--- src/rtl/cdc_pkg.sv ---
// Shared constants for clock-domain-crossing blocks.
package cdc_pkg;

    localparam int unsigned MIN_SYNC_STAGES = 2;
    localparam int unsigned MAX_SYNC_STAGES = 4;

    // Encodings for the enable interpretation of data_sync_enable.
    localparam int unsigned MODE_LEVEL  = 0;
    localparam int unsigned MODE_TOGGLE = 1;

endpackage : cdc_pkg

--- src/rtl/sync_chain.sv ---
// STAGE_COUNT-deep single-bit synchronizer chain, async active-low reset.
module sync_chain #(
    parameter int unsigned STAGE_COUNT = 2
) (
    input  logic clk,
    input  logic reset,
    input  logic d,
    output logic q
);

    logic [STAGE_COUNT-1:0] stages;

    // Shift the asynchronous input through the flop chain.
    always_ff @(posedge clk or negedge reset) begin
        if (!reset) begin
            stages <= '0;
        end else begin
            stages <= {stages[STAGE_COUNT-2:0], d};
        end
    end

    assign q = stages[STAGE_COUNT-1];

endmodule : sync_chain

--- src/rtl/data_sync_enable.sv ---
// Bus synchronizer: only the enable crosses through a flop chain; the bus is
// captured once on the synchronized enable event.
module data_sync_enable
    import cdc_pkg::*;
#(
    parameter int unsigned          STAGE_COUNT = 2,
    parameter int unsigned          BUS_WIDTH   = 8,
    parameter int unsigned          TOGGLE_MODE = MODE_LEVEL,
    parameter logic [BUS_WIDTH-1:0] RESET_VALUE = '0
) (
    input  logic                 clk,
    input  logic                 reset,
    input  logic [BUS_WIDTH-1:0] unsync_bus,
    input  logic                 bus_enable,
    output logic [BUS_WIDTH-1:0] sync_bus,
    output logic                 enable_pulse,
    output logic [7:0]           transfer_count
);

    localparam int unsigned COUNT_WIDTH = 8;

    if (STAGE_COUNT < MIN_SYNC_STAGES || STAGE_COUNT > MAX_SYNC_STAGES) begin : g_stage_check
        $error("data_sync_enable: STAGE_COUNT out of range");
    end

    logic sync_en;
    logic prev_en;
    logic event_c;

    sync_chain #(
        .STAGE_COUNT(STAGE_COUNT)
    ) u_enable_sync (
        .clk  (clk),
        .reset(reset),
        .d    (bus_enable),
        .q    (sync_en)
    );

    // Level mode reacts to rising edges only; toggle mode to any change.
    always_comb begin
        event_c = 1'b0;
        if (TOGGLE_MODE == MODE_TOGGLE) begin
            event_c = sync_en ^ prev_en;
        end else begin
            event_c = sync_en & ~prev_en;
        end
    end

    always_ff @(posedge clk or negedge reset) begin
        if (!reset) begin
            prev_en        <= 1'b0;
            sync_bus       <= RESET_VALUE;
            enable_pulse   <= 1'b0;
            transfer_count <= '0;
        end else begin
            prev_en      <= sync_en;
            enable_pulse <= event_c;
            if (event_c) begin
                sync_bus       <= unsync_bus;
                transfer_count <= transfer_count + COUNT_WIDTH'(1);
            end
        end
    end

endmodule : data_sync_enable
--- config.mk ---
export PLATFORM = asap7
export DESIGN_NAME = data_sync_enable
export DESIGN_NICKNAME = d
export VERILOG_FILES = /design/src/rtl/cdc_pkg.sv /design/src/rtl/sync_chain.sv /design/src/rtl/data_sync_enable.sv
export SDC_FILE = /design/constraint.sdc
export NUM_CORES = 1
export LEC_CHECK = 0
export ABC_AREA = 1
export BUFFER_PORTS_ARGS = -buffer_cell BUFx2_ASAP7_75t_R
export CORE_MARGIN = 1.2
export CORE_UTILIZATION = 52
export CORNER = BC
export DETAILED_ROUTE_END_ITERATION = 8
export PLACE_DENSITY = 0.79
export SYNTH_ARGS = -nofsm -noshare
export SYNTH_HDL_FRONTEND = slang
export SYNTH_SLANG_ARGS = --single-unit
--- constraint.sdc ---
# times in ps, capacitances in fF
create_clock -name clk -period 170 [get_ports clk]
set_clock_uncertainty 15 [all_clocks]
set_input_delay 8.5 -clock clk [delete_from_list [all_inputs] [get_ports clk]]
set_output_delay 8.5 -clock clk [all_outputs]
set_load 10 [all_outputs]
==> results of run 1 <==
[stage by stage]
stage	cell area [um2]	hold WS, ps	utilization
after global routing	19.8	5.61	0.804
after global placement	17.2	-5.44	0.697
after CTS	19.7	3.88	0.800
after detailed placement	17.2	-5.30	0.697
after floorplan	14.5	-23.4	-
final	19.8	6.00	0.804
[state kept, by name, summed over array words and instances, names as in the netlist]
name / count
enable_pulse: 1
prev_en: 1
sync_bus: 8
transfer_count: 8
u_enable_sync.stages: 2
[worst register-to-register path, stage delays in order (launching register included)]
cell and delay [ps]:
DFFASRHQNx1_ASAP7_75t_R 53, NOR2x2_ASAP7_75t_R 19, BUFx6f_ASAP7_75t_R 22, NOR2x1_ASAP7_75t_R 15, AO21x1_ASAP7_75t_R 13, BUFx2_ASAP7_75t_R 13
[power by group]
| group | internal (uW) | total (uW) | switching, uW |
|---|---|---|---|
| Sequential | 199 | 235 | 35.9 |
| Clock | 24.2 | 75.1 | 50.9 |
| Combinational | 119 | 342 | 223 |
[routing by layer]
layer | wire length, um | global-route usage | vias up | part of all wire
M6 | 0 | 0 | 0 | 0
M5 | 16 | 0.0280 | 0 | 0.065
M1 | - | - | 390 | -
M2 | 80 | 0.101 | 501 | 0.33
M4 | 18 | 0.0194 | 18 | 0.073
M3 | 131 | 0.125 | 45 | 0.53
M7 | 0 | 0 | - | 0
[timing repair]
| item | 4_1_cts | 5_1_grt |
|---|---|---|
| endpoints found under the setup margin | 0 | 2 |
| hold buffers | 32 | 0 |
| endpoints found under the hold margin | 29 | 0 |
| setup buffers | 0 | 1 |
[cell type report]
class | count | share of cell area
flip-flops and latches | 20 | 0.382
repair buffers | 62 | 0.233
multi-input cells | 40 | 0.226
well taps | 36 | 0.0529
inverters | 22 | 0.0507
tie cells | 20 | 0.0441
clock buffers | 3 | 0.0110
[kinds of logic (layout without fill, tap and decap cells)]
| group | after synthesis | count (layout) | synth area share |
|---|---|---|---|
| AOI/OAI and AO/OA | 12 | 12 | 0.0845 |
| xor gates and xnor gates | 4 | 4 | 0.0471 |
| buffers and inverters | 24 | 87 | 0.112 |
| DFF | 20 | 20 | 0.556 |
| other | 1 | 20 | 0.00321 |
| and+or+nand+nor | 24 | 24 | 0.197 |
[Yosys cell counts]
cell                     number
INVx2_ASAP7_75t_R             1
AND2x2_ASAP7_75t_R            1
AO21x1_ASAP7_75t_R            8
INVx1_ASAP7_75t_R            20
AOI21x1_ASAP7_75t_R           3
NOR2x2_ASAP7_75t_R            3
NAND2x2_ASAP7_75t_R           2
NOR3x1_ASAP7_75t_R            3
OR2x2_ASAP7_75t_R             1
BUFx12f_ASAP7_75t_R           2
TIEHIx1_ASAP7_75t_R           1
AO21x2_ASAP7_75t_R            1
DFFASRHQNx1_ASAP7_75t_R      20
NAND2x1_ASAP7_75t_R           2
NOR2x1_ASAP7_75t_R           11
XOR2x2_ASAP7_75t_R            4
INVx3_ASAP7_75t_R             1
NAND3x1_ASAP7_75t_R           1
[final timing paths]
check	depth (start not counted)	to	from
max	5	sync_bus[4]	u_enable_sync.stages[1]
min	5	u_enable_sync.stages[0]	bus_enable
max reg2reg	5	sync_bus[4]	u_enable_sync.stages[1]
min reg2reg	1	u_enable_sync.stages[1]	u_enable_sync.stages[0]
max in group asynchronous	5	enable_pulse	reset
min in group asynchronous	5	transfer_count[5]	reset
==> run summary, run 1 <==
Setup violations remaining at the end of the flow were counted as 0. For the final non-filler cell total, the log shows 203. Leaving out fill and tap cells, the most frequent cell in the layout is BUFx2_ASAP7_75t_R. The final critical-path share of the clock period works out to 0.957. For this design, the sink count on the clock tree is 20.

The count of pins over their slew limit came out at 0. After technology mapping, the gate count stands at 85. The tools report the netlist area before placement as 13.6 um2. For this run, the slowest stage of the critical path takes 53 ps.

The clock transition at the register clock pins on the worst setup and hold paths after CTS was 24 ps; the setup slack after layout was 7.30 ps. The shortest period the worst path allows came out at 163 ps. The kind of cell with the highest combined delay along the critical path is flip-flops.

In this run, CTS created clock tree buffers numbering 3. The vias per cell was 4.70; the placed wire-length estimate was 170 um. Port buffering added 27 buffers. Along the worst path, the maximum fanout reaches 17.

The worst setup path is captured at a flip-flop. STA classifies the critical path startpoint as a flip-flop. The total of flip-flops plus latches after synthesis was 20. The logs give 417 um for the first-pass GRT wire length and 652 uW for the power consumption. The later pin in the worst-skew pair is clocked with a latency of 33 ps. Gates resized during post-CTS repair numbered 0.

The cell sitting at the root of the clock tree is a BUFx2_ASAP7_75t_R. Leaving out fill and tap cells, the most frequent cells in the layout are BUFx2_ASAP7_75t_R, INVx1_ASAP7_75t_R, DFFASRHQNx1_ASAP7_75t_R, TIEHIx1_ASAP7_75t_R, NOR2x1_ASAP7_75t_R. Entering global routing, the biggest net connects 21 pins. The area enclosed by the die boundary is 56.6 um2. The number of global-route vias before repair is 980, and the max-cap violation count is 0. The tightest min-delay check is of the in2reg type. By area the synthesized netlist is led by DFFASRHQNx1_ASAP7_75t_R, NOR2x1_ASAP7_75t_R, INVx1_ASAP7_75t_R, AO21x1_ASAP7_75t_R, XOR2x2_ASAP7_75t_R. The tools report the first-pass detailed-route iteration total as 2. The count of warnings emitted by yosys came out at 1. The run gives 0.0183 V as the worst ir drop on vdd.

The detail-routed net length per standard cell was 1.21 um. The floorplan step defined a core boundary enclosing 24.7 um2. The tools report the worst slack after detailed placement as 11.0 ps. From left edge to right edge, the die measures 7.52 um.

Among all stages on the critical path, the largest delay is contributed by DFFASRHQNx1_ASAP7_75t_R. Share of Yosys cell area claimed by the top area cell type: 0.556. The post-route antenna net violation count is 0, and the slack of the worst reg-to-reg path is 7 ps. The routed design has 246 um of wire. The power density over the cells was 32900 nW/um2. The transition at the pin with the smallest max-transition slack is 63.5 ps.

The tools report the maximum count of clock buffers along a single path as 2. The logs give 0.556 for the sequential fraction of the synthesis area and 0.00860 uW for the leakage power. The number of antenna diodes in the final layout is 0. At the worst endpoint, the required time is 176 ps. The final route contains 954 vias. Setup repair after global routing left no endpoint under its margin. The fraction of final layout cells with drive strength greater than 1 was 0.473; the relative slew slack was 0.802.

The netlist uses 18 different library cells. In the routed design, unresolved DRC markers number 0. Traced cell by cell, the critical path runs through NOR2x2 -> BUFx6f -> NOR2x1 -> AO21x1 -> BUFx2. The total overflow left after global routing is 0. The total negative setup slack was 0 ps; the number of filler cells placed in the layout was 128. Derived from the worst setup path, the maximum achievable clock frequency is 6150 MHz. The run gives 29 as the DRC violation total after the first TritonRoute iteration. For the footprint of the flip-flops and latches, the log shows 7.58 um2. The logs give 0.0561 for the total global routing track utilization and 180 for the post-layout net count. TritonCTS built the clock tree. The critical path is of the reg2reg type. The combined buffer and inverter count along the critical path works out to 2.

The placement row count is 18, and the area used by multi-input combinational logic is 4.48 um2. The tools report the initial cell density of the core as 0.553. The top cell type by total area after synthesis was DFFASRHQNx1_ASAP7_75t_R. Routability-driven placement finished with a final weighted congestion of 0.454. For the cell count after placement, the log shows 167.

The post-synthesis average cell area was 0.160 um2; the arrival time reported for the critical path endpoint was 169 ps. The run finished with clean final reports. The number of H-tree branching levels is 1.

The logs give 28 for the top-level port count and 0 for the final-report hold violation count. Relative to the synthesized area, the layout overhead comes to 45.5%. The die is 7.52 um tall.
Power figures use the tool's default switching activity.
==> run 2: changes to the inputs <==
- CORE_UTILIZATION: 52 -> 42
- PLACE_DENSITY: 0.79 -> 0.67
==> run summary, run 2 (synthesis results as in run 1) <==
The combinational group share of total power came out at 0.501. The detailed router placed 959 vias in this run. For this run, design rule violations remaining after detail routing come to 0. The routed design uses 17 um of M4 wire. The detailed router used layers up to and including M5. The clock transition at the register clock pins on the worst setup and hold paths after CTS came out at 26 ps. The internal portion of the total power is 368 uW. At the later pin of the worst-skew pair, clock insertion delay measures 34 ps. For the worst setup path, the data required time is 180 ps. Once layout is done, the placed cells without fillers occupy 20.0 um2. Data on the critical path arrives at its endpoint at 176 ps. The post-layout net count was 179.

The final critical-path share of the clock period is 0.974, and the count of cells resized by post-cts repair is 0. The tool flagged a number of max-cap violations equal to 0. The total overflow left after global routing is 0. In this run the core area contains 20 standard-cell rows.

The number of endpoints failing setup at the final stage is 0. Compared with the post-synthesis result, the final layout area differs by 47.0%. The relative slew slack came out at 0.793. Total negative setup slack: 0 ps. The largest net degree at the start of global routing is 21.

The M2 wire length is 84 um. The worst hold path belongs to the class in2reg. The detail-routed net length per standard cell is 1.13 um, and the die span in y is 8.10 um. The cell sitting at the root of the clock tree is a BUFx2_ASAP7_75t_R. The final weighted congestion in routability-driven placement came out at 0.465.

The wire-length estimate of the detail-placed layout is 164 um. Summing all placed instances gives a cell area of 17.3 um2. Fill cells in the final layout number 174. The count of nets left with antenna violations once routing finished came out at 0. Power share of the sequential group: 0.345. Setup slack on the critical path of the routed design comes to 4.43 ps.

The repair_antennas step left the layout with diodes totalling 0. The worst setup path is launched from a flip-flop. For this design the static power due to leakage is 0.00869 uW. The proportion of power drawn by the clock network was 0.154. The worst setup path is captured at a flip-flop. The logs give 0.0481 for the total global routing track utilization and 313 uW for the switching power total.

The largest registers in the layout are sync_bus (8), transfer_count (8), u_enable_sync.stages (2). The switching power as a share of total power was 0.459. The floorplan step defined a die boundary enclosing 65.6 um2. OpenSTA, run right after detailed placement, puts the worst setup slack at 12.5 ps. TritonCTS built the clock tree.

The x dimension of the die is 8.10 um. The tools report the top-level port count as 28. The run gives 0.450 as the initial cell density of the core. The number of I/O port buffers is 27, and the fraction of final layout cells with drive strength greater than 1 is 0.473.

For this run, the top clock speed supported by timing is 6040 MHz. Hold timing on the final database bottoms out at a slack of 3.13 ps. The library cell used most frequently in the layout, excluding fill and tap cells, is BUFx2_ASAP7_75t_R. The final-report hold violation count is 0. After layout, the minimum clock period comes to 166 ps.

The DRC violation total after the first TritonRoute iteration is 17. At the pin with the least slew margin, the transition time is 66.1 ps. In the routed layout, each cell is associated on average with a via count of 4.63.

Setup repair after global routing left no endpoint under its margin. The tree built by TritonCTS fans out to 20 sinks. The count of pins over their slew limit was 0; the number of buffers created by CTS was 3. The maximum count of clock buffers along a single path came out at 2. In the detailed route, the total length drawn on M3 is 110 um. The number of global-route vias before repair is 994, and the worst ir drop on vdd is 0.0239 V. The critical path in this run is classified as reg2reg. Power spread over the standard cell area amounts to 34000 nW/um2.

Highest net fanout along the worst path: 17. Summed over all layers, the routed wires come to 234 um. For the total core area, the log shows 30.3 um2. The top cell types in the final layout, fill and taps aside, are BUFx2_ASAP7_75t_R, INVx1_ASAP7_75t_R, DFFASRHQNx1_ASAP7_75t_R, TIEHIx1_ASAP7_75t_R, NOR2x1_ASAP7_75t_R. For the first-pass GRT wire length, the log shows 411 um. For the first-pass detailed-route iteration total, the log shows 2.

The flow ran to the end, and the final reports show no timing, DRC or antenna violations. The tools report the number of H-tree branching levels as 1.
==> run 2: cell types whose count changed in the layout (fill, tap and decap cells not counted) <==
cell	before	now
BUFx3_ASAP7_75t_R	2	1
BUFx8_ASAP7_75t_R	0	1
==> run 2: cell type report <==
class	instances	area [um2]	area share
Clock buffer	4	0.394	0.0197
Inverter	22	1.01	0.0502
Sequential cell	20	7.58	0.378
Tie cell	20	0.875	0.0437
Tap cell	40	1.17	0.0582
Multi-Input combinational cell	40	4.48	0.223
Timing Repair Buffer	61	4.53	0.226
==> run 2: power groups by stage <==
stage / Sequential [uW] / Clock (uW) / Combinational, uW
4_1_cts: 235 / 106 / 343
6_report: 234 / 105 / 341
2_1_floorplan: 239 / 0 / 254
5_1_grt: 238 / 112 / 354
3_3_place_gp: 238 / 0 / 319
3_5_place_dp: 239 / 0 / 320
==> run 2: final timing paths <==
kind / startpoint / end / slack [ps] / cells past startpoint
setup / recovery: prev_en / sync_bus[2] / 4 / 6
hold / removal: bus_enable / u_enable_sync.stages[0] / 3 / 5
setup reg to reg: prev_en / sync_bus[2] / 4 / 6
hold reg to reg: u_enable_sync.stages[0] / u_enable_sync.stages[1] / 16 / 1
max in group asynchronous: reset / sync_bus[6] / 114 / 5
min in group asynchronous: reset / transfer_count[4] / 9 / 5
==> run 2: what timing repair did <==
action | CTS | global route
setup buffers | 0 | 0
hold buffers | 32 | 0
endpoints found under the hold margin | 29 | 0
==> run 2: metrics by stage <==
| step | util | total power [uW] | std cells |
|---|---|---|---|
| 2_1_floorplan | - | 493 | 104 |
| 3_3_place_gp | 0.571 | 557 | 171 |
| 3_5_place_dp | 0.571 | 559 | 171 |
| 4_1_cts | 0.661 | 684 | 207 |
| 5_1_grt | 0.661 | 705 | 207 |
| 6_report | 0.661 | 681 | 207 |
==> run 2: per-layer routing <==
layer | vias to the layer above | track usage
M5 | 0 | 0.0321
M7 | - | 0
M2 | 499 | 0.0999
M1 | 389 | -
M6 | 0 | 0
M4 | 23 | 0.0129
M3 | 48 | 0.0928
==> run 2: critical path: stages, from the launching register on <==
cell	delay (ps)
DFFASRHQNx1_ASAP7_75t_R	56
INVx3_ASAP7_75t_R	11
NOR2x2_ASAP7_75t_R	13
BUFx6f_ASAP7_75t_R	22
NOR2x1_ASAP7_75t_R	10
AO21x1_ASAP7_75t_R	12
BUFx2_ASAP7_75t_R	13
==> run 3: changes to the inputs <==
- REMOVE_ABC_BUFFERS: unset -> 1
==> run summary, run 3 (synthesis results as in run 1) <==
The run finished with clean final reports. The final-report hold violation count was 0. The critical path endpoint category was a flip-flop. The run gives 237 um as the routed wire length. The x dimension of the die is 8.10 um, and the DRC violation count after routing is 0. Post-layout net count: 180.

The logs give 20 for the placement row count and 968 for the total number of vias. The later-pin clock latency in the skew report was 34 ps. In this run, the number of DRC markers left after iteration 0 of detailed routing was 24. Dividing the detail-routed wire length by the instance count gives 1.14 um. The run gives 420 um as the first-pass GRT wire length. The largest registers in the layout are sync_bus (8), transfer_count (8), u_enable_sync.stages (2).

The fraction of final layout cells with drive strength greater than 1 is 0.476. The run gives 0.802 as the relative slew slack. The area growth from synthesis to layout is 47.6%.

The maximum single-stage delay on the critical path came out at 51 ps. The sort of element at the start of the critical path was a flip-flop. For the count of pins over their slew limit, the log shows 0. The cell family contributing the most delay on the critical path is flip-flops. The die is 8.10 um tall. The max-cap violation count was 0. The signal on the critical path passes through INVx3 -> NOR2x2 -> BUFx6f -> NOR2x1 -> AO21x1 -> BUFx2. The logs give 17.3 um2 for the placement-stage cell area and 6270 MHz for the maximum clock rate. The number of H-tree branching levels came out at 1. The run gives 121 um as the detailed-routed wire length on M3.

Together, buffers and inverters on the worst path number 3. For the count of cells resized by post-cts repair, the log shows 0. After floorplanning, the core was sized to cover 30.3 um2. After clock tree synthesis, the clock-pin slew on the worst setup and hold paths is 25 ps. The largest net degree at the start of global routing was 21; the total congestion overflow after global routing was 0. The slowest stage of the critical path is the DFFASRHQNx1_ASAP7_75t_R cell. After detailed routing, the number of vias per cell comes to 4.65. The power density over the cells is 33700 nW/um2, and the worst path required time is 177 ps. The clock net in this run drives a total of 20 sinks.

TritonCTS built the clock tree. The top cell types in the final layout, fill and taps aside, are BUFx2_ASAP7_75t_R, INVx1_ASAP7_75t_R, DFFASRHQNx1_ASAP7_75t_R, TIEHIx1_ASAP7_75t_R, NOR2x1_ASAP7_75t_R. The highest net fanout along the worst path came out at 17.

For the initial cell density of the core, the log shows 0.450. Setup repair after global routing left no endpoint under its margin. The tools report the number of global-route vias before repair as 1020.

In this run the worst setup path begins at prev_en. The post-route antenna net violation count was 0; the number of endpoints failing setup at the final stage was 0. After routing the design area is 20.1 um2. For this run, the detailed router's first-pass iteration total came to 2. The critical path is of the reg2reg type.

The worst hold path belongs to the class in2reg. The final critical-path share of the clock period is 0.939. Setup total negative slack on the finished layout was measured at 0 ps. Source of the worst hold timing path: bus_enable. For the pin with the worst max-slew slack, the measured transition is 63.2 ps. In this run the clock root is driven by a BUFx2_ASAP7_75t_R. During I/O placement, the number of pins put on the boundary was 28.

The shortest period the worst path allows was 160 ps. Number of antenna diodes: 0. Leaving out fill and tap cells, the most frequent cell in the layout is BUFx2_ASAP7_75t_R. The worst register-to-register path begins at prev_en. Across the VDD grid, the largest voltage drop is 0.0213 V. Summed over all cells, the static leakage comes to 0.00876 uW.

The logs give 0.469 for the final weighted congestion in routability-driven placement and 3 for the number of buffers created by CTS. The area enclosed by the die boundary was 65.6 um2. The tools report the routed length on M4 as 15 um. The clock passes through at most 2 buffers.

The run gives 165 um as the placed wire-length estimate. Data on the critical path arrives at its endpoint at 167 ps. The total global routing track utilization was 0.0492; the M2 wire length was 81 um.

Hold is met by 2.76 ps. The number of I/O port buffers works out to 27.
==> run 3: cell types whose count changed in the layout (fill, tap and decap cells not counted), sizes merged <==
cell	delta
BUF	+1
==> run 3: worst min-delay path: cells and delay by family <==
family	cells	cell delay (ps)
buf+inv	5	58
==> run 3: routing by layer <==
metal | GRT usage | share of wire | vias up
M6 | 0 | 0 | 0
M5 | 0.0283 | 0.076 | 0
M2 | 0.0899 | 0.34 | 516
M3 | 0.104 | 0.51 | 39
M4 | 0.0191 | 0.063 | 22
M1 | - | - | 391
M7 | 0 | 0 | -
==> run 3: worst paths after layout <==
kind,end,depth (start not counted),slack [ps]
max reg2reg,sync_bus[5],6,10
min reg2reg,u_enable_sync.stages[1],1,17
min in group asynchronous,sync_bus[3],5,11
max,sync_bus[5],6,10
max in group asynchronous,transfer_count[5],5,114
min,u_enable_sync.stages[0],5,3
==> run 3: report_power, final <==
group / total (uW) / internal (uW) / switching (uW)
registers: 234 / 199 / 35.3
clock network: 104 / 50.4 / 53.9
logic: 340 / 119 / 221
total: 679 / 368 / 310
==> run 3: area by class of cell <==
cell class              count  area, um2
flip-flops and latches     20       7.58
fillers                   176       10.2
multi-input cells          40       4.48
well taps                  40       1.17
clock buffers               4      0.394
tie cells                  20      0.875
repair buffers             62       4.62
inverters                  22       1.01
==> run 3: timing repair <==
action                     4_1_cts  5_1_grt
setup buffers                    0        1
hold buffers                    32        0
setup endpoints to repair        0        4
hold endpoints to repair        29        0
==> run 3: through the flow <==
step	cells	utilization	power (uW)	setup WS (ps)
finish	208	0.663	679	10.4
global placement	171	0.571	557	15.7
detailed placement	171	0.571	559	12.8
floorplan	102	-	488	3.62
CTS	207	0.661	682	5.47
global route	208	0.663	703	4.27
